--- config.mk ---
export PLATFORM = asap7
export DESIGN_NAME = scaler_readout_ctrl
export DESIGN_NICKNAME = d
export VERILOG_FILES = /design/src/rtl/scaler_readout_ctrl.sv
export SDC_FILE = /design/constraint.sdc
export NUM_CORES = 1
export LEC_CHECK = 0
export BUFFER_PORTS_ARGS = -buffer_cell BUFx2_ASAP7_75t_R
export CORE_UTILIZATION = 45
export CORNER = WC
export DETAILED_ROUTE_END_ITERATION = 6
export PLACE_DENSITY = 0.74
export SYNTH_ARGS = -nofsm -noshare
export SYNTH_HDL_FRONTEND = slang
export SYNTH_SLANG_ARGS = --single-unit
--- constraint.sdc ---
# times in ps, capacitances in fF
create_clock -name clk_i -period 980 [get_ports clk_i]
set_clock_uncertainty 5 [all_clocks]
set_input_delay 196 -clock clk_i [delete_from_list [all_inputs] [get_ports clk_i]]
set_output_delay 196 -clock clk_i [all_outputs]
set_load 5 [all_outputs]
--- src/rtl/scaler_readout_ctrl.sv ---
// Scaler readout sequencer: on each PPS rising edge, pulses the scaler
// latch/clear line, snapshots every channel into a shadow register and
// streams the snapshot out one channel per ready/valid transfer.
// A PPS edge arriving while a readout is still in progress is counted
// as a dropped second in drops_o (saturating at 255).
//
// Build option: SCALER_READOUT_SATFLAG_EN widens data_o by one bit.
// That extra bit flags a channel whose shadowed value is all ones.
//
// state | meaning
// IDLE  | waiting for a PPS edge
// PULSE | scaler latch/clear pulse in flight
// SNAP  | scalers settling; snapshot taken on exit
// SEND  | streaming shadow words, channel 0..NCHAN-1
module scaler_readout_ctrl #(
   parameter int NCHAN = 8,
   parameter int WIDTH = 8,
`ifdef SCALER_READOUT_SATFLAG_EN
   localparam int DW = WIDTH + 1
`else
   localparam int DW = WIDTH
`endif
) (
   input  logic                   clk_i,
   input  logic                   rst_i,
   input  logic                   pps_i,
   input  logic [NCHAN*WIDTH-1:0] scalers_i,
   output logic                   scaler_pps_o,
   output logic [DW-1:0]          data_o,
   output logic [5:0]             chan_o,
   output logic                   last_o,
   output logic                   valid_o,
   input  logic                   ready_i,
   output logic                   busy_o,
   output logic [7:0]             drops_o,
   input  logic                   clear_i
);

   typedef enum logic [1:0] {ST_IDLE, ST_PULSE, ST_SNAP, ST_SEND} state_t;

   state_t                 state_q;
   logic                   pps_q;
   logic                   spps_q;
   logic                   valid_q;
   logic                   last_q;
   logic [5:0]             chan_q;
   logic [7:0]             drops_q, drops_d;
   logic [NCHAN*WIDTH-1:0] shadow_q;
   logic [WIDTH-1:0]       data_word;

   logic pps_edge;
   logic xfer;
   logic drop;

   assign pps_edge = pps_i & ~pps_q;
   assign xfer     = valid_q & ready_i;
   assign drop     = pps_edge & (state_q != ST_IDLE);

   // PPS history; resets high so a level already high at release is not an edge.
   always_ff @(posedge clk_i or posedge rst_i) begin
      if (rst_i) pps_q <= 1'b1;
      else       pps_q <= pps_i;
   end

   // Sequencer FSM with registered pulse, valid, last, channel and shadow.
   always_ff @(posedge clk_i or posedge rst_i) begin
      if (rst_i) begin
         state_q  <= ST_IDLE;
         spps_q   <= 1'b0;
         valid_q  <= 1'b0;
         last_q   <= 1'b0;
         chan_q   <= 6'd0;
         shadow_q <= '0;
      end else begin
         spps_q <= pps_edge;
         case (state_q)
            ST_IDLE: begin
               if (pps_edge) state_q <= ST_PULSE;
            end
            ST_PULSE: begin
               state_q <= ST_SNAP;
            end
            ST_SNAP: begin
               state_q  <= ST_SEND;
               shadow_q <= scalers_i;
               valid_q  <= 1'b1;
               chan_q   <= 6'd0;
               last_q   <= 1'b0;
            end
            ST_SEND: begin
               if (xfer) begin
                  if (last_q) begin
                     state_q <= ST_IDLE;
                     valid_q <= 1'b0;
                     last_q  <= 1'b0;
                     chan_q  <= 6'd0;
                  end else begin
                     chan_q <= chan_q + 6'd1;
                     last_q <= (chan_q == 6'(NCHAN - 2));
                  end
               end
            end
            default: state_q <= ST_IDLE;
         endcase
      end
   end

   // Drop counter next value: a clear coinciding with a drop leaves one count.
   always_comb begin
      drops_d = drops_q;
      if (clear_i)                        drops_d = drop ? 8'd1 : 8'd0;
      else if (drop && drops_q != 8'hFF)  drops_d = drops_q + 8'd1;
   end

   // Drop counter register.
   always_ff @(posedge clk_i or posedge rst_i) begin
      if (rst_i) drops_q <= 8'd0;
      else       drops_q <= drops_d;
   end

   // Output word is always taken from the snapshot, never from live scalers.
   always_comb begin
      data_word = shadow_q[int'(chan_q)*WIDTH +: WIDTH];
   end

`ifdef SCALER_READOUT_SATFLAG_EN
   assign data_o = {&data_word, data_word};
`else
   assign data_o = data_word;
`endif

   assign scaler_pps_o = spps_q;
   assign chan_o       = chan_q;
   assign last_o       = last_q;
   assign valid_o      = valid_q;
   assign busy_o       = (state_q != ST_IDLE);
   assign drops_o      = drops_q;

endmodule

==> results of run 1 <==
## critical path: stages (launching register included)
cell	delay [ps]
DFFASRHQNx1	174
BUFx5	115
NAND2x1	27
OA211x2	62
OR3x1	45
AND3x1	28
BUFx2	42
## logic make-up (layout without fill, tap and decap cells)
logic type,count (synthesis),count (layout),synth area share [%]
simple gates,159,159,22.4
compound gates,112,112,18.7
buf+inv,87,170,7.74
flops,84,84,49.7
xor+xnor,5,5,1.32
other cells,1,84,0.0683
## flip-flops by register name (all words and copies together), names as in the netlist
name,flops
shadow_q,64
drops_o,8
chan_o,6
state_q,2
last_o,1
pps_q,1
scaler_pps_o,1
valid_o,1
## cells in the mapped netlist
cell type    instances  area share [%]
AND2x2               8             1.1
AND2x4               1            0.23
AND3x1              12             1.6
AND3x2               1            0.16
AND4x1               1            0.16
AND4x2               1            0.18
AO21x1               5            0.68
AOI21x1              4            0.73
BUFx2               27             3.1
BUFx3                3            0.41
BUFx6f               2            0.46
DFFASRHQNx1         84              50
INVx1               53             3.6
INVx2                2            0.18
NAND2x1             67             9.2
NAND2x2              1            0.23
NOR2x1               4            0.55
NOR3x1               2            0.50
OA211x2             33             6.0
OA21x2              65              10
OAI21x1              5            0.91
OR2x2                1            0.14
OR3x1               54             7.4
OR4x1                3            0.48
OR5x1                3            0.55
TIEHIx1              1           0.068
XNOR2x1              3            0.82
XNOR2x2              2            0.50
## report_power, final
part | leakage (nW) | internal (mW) | total (mW) | switching (mW)
clock network | 33.4 | 0.0264 | 0.0527 | 0.0262
registers | 211 | 0.128 | 0.157 | 0.0294
logic | 463 | 0.109 | 0.219 | 0.110
total | 708 | 0.263 | 0.429 | 0.165
## final cells by class
| class | instances | area share [%] |
|---|---|---|
| tie | 84 | 4.78 |
| inverter | 55 | 3.24 |
| timing repair buffer | 99 | 9.50 |
| multi-input combinational | 276 | 35.3 |
| clock inverter | 2 | 0.209 |
| tap | 86 | 3.26 |
| sequential | 84 | 41.4 |
| clock buffer | 14 | 2.27 |
## metrics by stage
stage	worst slack [ps]	hold WS, ps	instances
global route	158	85.7	700
global placement	303	86.6	684
CTS	184	86.1	700
detailed placement	293	86.5	684
finish	170	85.5	700
floorplan	266	80.5	531
## routing by layer
layer / global-route usage (%) / vias up / share of wire (%)
M7: 0 / - / 0
M6: 0 / 0 / 0
M5: 3.38 / 0 / 4.1
M4: 2.56 / 67 / 11
M3: 16.9 / 333 / 47
M2: 22.4 / 2668 / 39
M1: - / 1725 / -
## worst max path at each step
stage / end / slack [ps] / cells past startpoint
floorplan: pps_q / 266 / 1
global placement: data_o[3] / 303 / 6
detailed placement: data_o[3] / 293 / 6
CTS: data_o[3] / 184 / 6
global route: data_o[1] / 158 / 6
finish: data_o[0] / 170 / 6
==> flow_summary.yaml, run 1 <==
outcome:
  status: "complete, no violations"
routing:
  postRouteAntennaNets: 0
  m4_length_um: 150
  drt_pass1_iterations: 4
  drt-total-wl_mm: 1.43
  drc: 0
  dr_wl_m3_um: 665
  vias: 4793
  wl_m2_um: 550
  wl_per_cell_um: 2.04
  viasPerCell: 6.85
  drt_iter0_drc: 139
worst_setup_path:
  cp-start-kind: "flip-flop"
  end_kind: "output port"
  crit_path_max_fanout: 45
  criticalPathCategory: "reg -> out"
  rr_startpoint: "state_q[1]"
  reg2reg_depth: 4
  worstPathRequired_ps: 779
  cp.arrival_ps: 609
  r2r_setup_slack_ps: 485
  r2r_end: "shadow_q[36]"
  startpoint: "chan_o[0]"
floorplanning:
  pin_count: 95
  die_x_um: 13.9
  die_y_um: 13.9
  num_rows: 43
  fp.coreArea_sq_um: 138
  dieArea_sq_um: 194
  initial_core_util_pct: 46.4
sta:
  slew_violations: 0
  fmax_ghz: 1.23
  finalHoldViolCount: 0
  fin_setup_tns_ps: 0
  fin_crit_sh_pct: 82.7
  slew_headroom_pct: 32.7
  period_needed_ps: 810
  rsz0062_at_grt: "false"
  setup_viol: 0
  worst_pin_slew_ps: 215
place:
  port-buffer-count: 94
  gp_congestion: 0.573
  dpl_cell_area_sq_um: 75.0
  hpwl_mm: 1.03
clock_tree:
  cts_tree: "done"
  cts_resized: 0
  cts_buffer_depth: 2
  htreeDepth: 3
  hold_buffers: 0
  cts-root-buf: "BUFx4"
  cts_buffers: 9
  clock-sinks: 84
  clk_latency_ps: 94
  cts.clk_slew.worst_paths_ps: 37
  cts_setup_buffers: 0
grt:
  grt_pass1_vias: 4380
  grt_pass1_wl_mm: 2.24
  grt_max_degree: 65
  grt_usage_pct: 9.15
  grt-ovfl-total: 0
finish:
  final_core_util_pct: 55.8
  seq_area_sq_um: 31.8
  drive_gt1_share_pct: 37.8
  syn_to_final_growth_pct: 20.1
  finalInstanceArea_sq_um: 76.9
  antenna_cells: 0
  multiInputGateArea_sq_um: 27.2
  layout_common_cells: "BUFx2 (98), DFFASRHQNx1 (84), TIEHIx1 (84)"
  final_common_cell: "BUFx2"
  num-fill-cells: 750
  fin_nets: 678
pwr:
  power_uw: 429
  peakVddDrop_mv: 2.31
  power_density_nw_per_um2: 5580
  p_leak_nw: 708
worst_hold_path:
  min_to: "drops_o[7]"
  worstHoldStart: "drops_o[7]"
  hold_class: "reg -> reg"
  whs_path_depth: 1
synthesis:
  synth-seq-cells: 84
  ys.warnings.count: 1
  ys_seq_area_share_pct: 49.7
  yosysUniqueCellTypes: 28
  synthCells: 448
  synth_area_sq_um: 64.0
  avgSynthCellArea_sq_um: 0.143
run:
  max_cap_violations: 0
(Power assumes the default switching activity.)
==> run 2, diff against run 1 <==
--- a/config.mk
+++ b/config.mk
@@ -9,7 +9,7 @@
 export CORE_UTILIZATION = 45
 export CORNER = WC
 export DETAILED_ROUTE_END_ITERATION = 6
-export PLACE_DENSITY = 0.74
+export PLACE_DENSITY = 0.77
 export SYNTH_ARGS = -nofsm -noshare
 export SYNTH_HDL_FRONTEND = slang
 export SYNTH_SLANG_ARGS = --single-unit
==> constraint.sdc (replaced) <==
# times in ps, capacitances in fF
create_clock -name clk_i -period 670 [get_ports clk_i]
set_clock_uncertainty 5 [all_clocks]
set_input_delay 134 -clock clk_i [delete_from_list [all_inputs] [get_ports clk_i]]
set_output_delay 134 -clock clk_i [all_outputs]
set_load 5 [all_outputs]
==> run 2 against run 1 <==
Against the previous run:
- clock power rose by 40%
- combinational power grew 50%
- via count decreased by 0.31%
- setup slack got worse by 140 ps
==> flow_summary.yaml, run 2 (synthesized netlist as in run 1, its figures left out) <==
outcome:
  status: "complete, no violations"
grt:
  grt_max_degree: 65
  grt_usage_pct: 9.10
  grt_pass1_vias: 4494
  grt-ovfl-total: 0
  grt_pass1_wl_mm: 2.23
worst_setup_path:
  r2r_setup_slack_ps: 197
  rr_startpoint: "state_q[1]"
  cp_num_buf_inv: 3
  r2r_end: "shadow_q[20]"
  end_kind: "output port"
  cp_cell_sequence: "BUFx4f, INVx2, OA211x2, OR3x1, AND3x1, BUFx2"
  cp.arrival_ps: 503
  worstPathRequired_ps: 531
  slowest_delay_ps: 96
  cp-start-kind: "flip-flop"
  criticalPathCategory: "reg -> out"
  crit_path_max_fanout: 39
  reg2reg_depth: 4
  path_delay_family: "buffers and inverters"
  cp.depth: 6
  crit_slowest_cell: "DFFASRHQNx1"
finish:
  antenna_cells: 0
  drive_gt1_share_pct: 38.2
  top_register: "shadow_q"
  finalNonFillerCells: 703
  layout_common_cells: "BUFx2 (100), DFFASRHQNx1 (84), TIEHIx1 (84)"
  final_core_util_pct: 55.9
  syn_to_final_growth_pct: 20.5
  fin_nets: 682
  largest_register_ffs: 64
  final_common_cell: "BUFx2"
  finalInstanceArea_sq_um: 77.2
sta:
  fin_worst_hold_slack_ps: 33.2
  finalHoldViolCount: 0
  rsz0062_at_grt: "false"
  fmax_ghz: 1.56
  slew_violations: 0
  period_needed_ps: 642
  worst_pin_slew_ps: 211
  fin_setup_tns_ps: 0
  slew_headroom_pct: 34.2
  fin_crit_sh_pct: 95.9
  fin_ws_ps: 27.6
  setup_viol: 0
worst_hold_path:
  whs_path_depth: 1
  worstHoldStart: "pps_i"
  min_to: "pps_q"
  hold_class: "in -> reg"
routing:
  highest_layer: "M5"
  drt_iter0_drc: 124
  vias: 4778
  drt-total-wl_mm: 1.42
  drc: 0
  dr_wl_m3_um: 698
  postRouteAntennaNets: 0
  wl_m2_um: 502
  m4_length_um: 162
  wl_per_cell_um: 2.02
  viasPerCell: 6.80
  drt_pass1_iterations: 4
clock_tree:
  cts_buffer_depth: 2
  htreeDepth: 3
  cts_buffers: 9
  cts-root-buf: "BUFx4"
  clock-sinks: 84
  cts_tree: "done"
  cts.clk_slew.worst_paths_ps: 37
  clk_latency_ps: 93
  hold_buffers: 0
place:
  hpwl_mm: 1.03
  dp.cells: 686
  port-buffer-count: 94
  gp_congestion: 0.584
  dp_slack_ps: 81.1
  dpl_cell_area_sq_um: 75.2
floorplanning:
  initial_core_util_pct: 46.4
  pin_count: 95
  fp.coreArea_sq_um: 138
  num_rows: 43
  dieArea_sq_um: 194
  die_x_um: 13.9
  die_y_um: 13.9
pwr:
  power_density_nw_per_um2: 8090
  peakVddDrop_mv: 2.11
  p_leak_nw: 712
  power_uw: 624
run:
  max_cap_violations: 0
run 2: area by class of cell:
cell class              count  area, sq um
clock buffers              13         1.57
clock inverters             2        0.190
fillers                   727         60.8
inverters                  55         2.51
multi-input cells         276         27.2
flip-flops and latches     84         31.8
well taps                  86         2.51
tie cells                  84         3.67
repair buffers            103         7.68
run 2: how the worst max path moves through the flow:
stage | from | endpoint | slack, ps
2_1_floorplan | rst_i | pps_q | 18
3_3_place_gp | chan_o[1] | data_o[2] | 95
3_5_place_dp | chan_o[1] | data_o[6] | 81
4_1_cts | chan_o[0] | data_o[6] | 5
5_1_grt | chan_o[0] | data_o[6] | 7
6_report | chan_o[0] | data_o[6] | 28
run 2: layer usage:
layer  GRT usage, %  up-vias
M1                -     1731
M2             20.9     2629
M3             18.0      350
M4             2.34       68
M5             3.47        0
M6                0        0
M7                0        -
run 2: power by group:
part	switching, mW	internal, mW	leakage (nW)
sequential	0.0359	0.187	211
combinational	0.167	0.160	470
clock	0.0385	0.0351	30.8
run 2: repair_timing:
action	CTS	global route
hold endpoints to repair	0	0
resized for setup	1	2
setup endpoints to repair	8	8
setup buffers	0	2
==> run 3, diff against run 2 <==
--- a/config.mk
+++ b/config.mk
@@ -10,6 +10,7 @@
 export CORNER = WC
 export DETAILED_ROUTE_END_ITERATION = 6
 export PLACE_DENSITY = 0.77
+export RECOVER_POWER = 25
 export SYNTH_ARGS = -nofsm -noshare
 export SYNTH_HDL_FRONTEND = slang
 export SYNTH_SLANG_ARGS = --single-unit
==> run 3 against run 2 <==
Against the previous run:
- the run now ends with capacitance limit, slew limit unresolved
- flip-flop and latch count stayed put
- cell area barely moved
- total power barely moved
- clock power barely moved
- final cell count unchanged
- largest cell class unchanged
- highest routed layer unchanged
==> flow_summary.yaml, run 3 (synthesized netlist as in run 1, its figures left out) <==
outcome:
  status: "finished, violations left"
  failed_checks: "capacitance limit, slew limit"
worst_setup_path:
  cp_num_buf_inv: 3
  cp-endpoint: "data_o[6]"
  startpoint: "chan_o[0]"
  cp_cell_sequence: "BUFx4f, INVx2, OA211x2, OR3x1, AND3x1, BUFx2"
  slowest_delay_ps: 96
  r2r_end: "shadow_q[20]"
  r2r_setup_slack_ps: 195
  rr_startpoint: "state_q[1]"
  reg2reg_depth: 4
  worstPathRequired_ps: 531
  end_kind: "output port"
  cp.arrival_ps: 500
  cp.depth: 6
  crit_slowest_cell: "DFFASRHQNx1"
  cp-start-kind: "flip-flop"
  crit_path_max_fanout: 39
  criticalPathCategory: "reg -> out"
  path_delay_family: "buffers and inverters"
worst_hold_path:
  hold_class: "in -> reg"
  worstHoldStart: "pps_i"
finish:
  drive_gt1_share_pct: 38.1
  finalInstanceArea_sq_um: 77.1
  largest_register_ffs: 64
  antenna_cells: 0
  num-fill-cells: 729
  final_common_cell: "BUFx2"
  syn_to_final_growth_pct: 20.5
  top_register: "shadow_q"
  seq_area_sq_um: 31.8
  fin_nets: 682
  layout_common_cells: "BUFx2 (100), DFFASRHQNx1 (84), TIEHIx1 (84)"
  multiInputGateArea_sq_um: 27.2
pwr:
  peakVddDrop_mv: 2.11
  power_density_nw_per_um2: 8100
  p_leak_nw: 711
sta:
  fin_crit_sh_pct: 95.3
  slew_violations: 59
  finalHoldViolCount: 0
  worst_pin_slew_ps: 786
  fin_setup_tns_ps: 0
  period_needed_ps: 639
  slew_headroom_pct: -146
  fmax_ghz: 1.57
  setup_viol: 0
  rsz0062_at_grt: "false"
floorplanning:
  die_x_um: 13.9
  pin_count: 95
  fp.coreArea_sq_um: 138
  num_rows: 43
  dieArea_sq_um: 194
  die_y_um: 13.9
  initial_core_util_pct: 46.4
routing:
  highest_layer: "M5"
  wl_m2_um: 503
  drt_iter0_drc: 128
  drt-total-wl_mm: 1.42
  wl_per_cell_um: 2.02
  postRouteAntennaNets: 0
  drc: 0
  viasPerCell: 6.80
  drt_pass1_iterations: 4
  m4_length_um: 156
  dr_wl_m3_um: 708
  vias: 4780
place:
  hpwl_mm: 1.03
  gp_congestion: 0.584
  port-buffer-count: 94
  dpl_cell_area_sq_um: 75.2
clock_tree:
  cts_tree: "done"
  clock-sinks: 84
  cts_buffer_depth: 2
  cts.clk_slew.worst_paths_ps: 37
  cts_buffers: 9
  htreeDepth: 3
  clk_latency_ps: 93
  hold_buffers: 0
  cts-root-buf: "BUFx4"
grt:
  grt_pass1_vias: 4494
  grt_usage_pct: 9.10
  grt_pass1_wl_mm: 2.23
  grt_max_degree: 65
  grt-ovfl-total: 0
run:
  max_cap_violations: 1
==> run 3: cell types whose count changed in the layout (fill, tap and decap cells not counted) <==
cell   delta
INVx1     +1
INVx4     -1
==> run 3: how the worst min path moves through the flow <==
stage,endpoint,depth (start not counted),slack [ps]
4_1_cts,pps_q,1,29
6_report,pps_q,1,33
3_3_place_gp,drops_o[7],1,85
3_5_place_dp,drops_o[7],1,87
5_1_grt,pps_q,1,24
2_1_floorplan,drops_o[7],1,81
==> run 3: area by class of cell <==
type                       count  area share [%]
inverter                      55            3.20
tap                           86            3.25
sequential                    84            41.3
tie                           84            4.76
clock inverter                 2           0.246
clock buffer                  13            2.04
timing repair buffer         103            9.96
multi-input combinational    276            35.2
==> run 3: layer usage <==
layer | track usage [%] | vias to the layer above
M1 | - | 1731
M2 | 20.9 | 2643
M3 | 18.0 | 341
M4 | 2.34 | 65
M5 | 3.47 | 0
M6 | 0 | 0
M7 | 0 | -
==> run 3: timing repair <==
item	in CTS	in global routing
gates resized for setup	1	2
setup buffers	0	2
endpoints found under the setup margin	8	8
==> run 3: stage by stage <==
stage	total power, mW	setup WS [ps]	std cells	utilization [%]	hold WS (ps)
after floorplan	0.502	18.3	531	-	80.5
after global placement	0.548	94.7	686	54.5	84.7
after detailed placement	0.550	81.1	686	54.5	87.2
after CTS	0.623	5.11	701	55.8	29.2
after global routing	0.646	7.26	703	55.9	23.7
final	0.625	31.2	703	55.9	32.8
==> run 3: report_power, final <==
group	internal (mW)	switching [mW]
Combinational	0.160	0.167
Clock	0.0351	0.0384
Sequential	0.187	0.0359
==> run 3: worst register-to-register path, stage delays in order, from the launching register on <==
cell,delay (ps)
DFFASRHQNx1,158
INVx1,61
NAND2x1,33
BUFx5,99
OA21x2,94
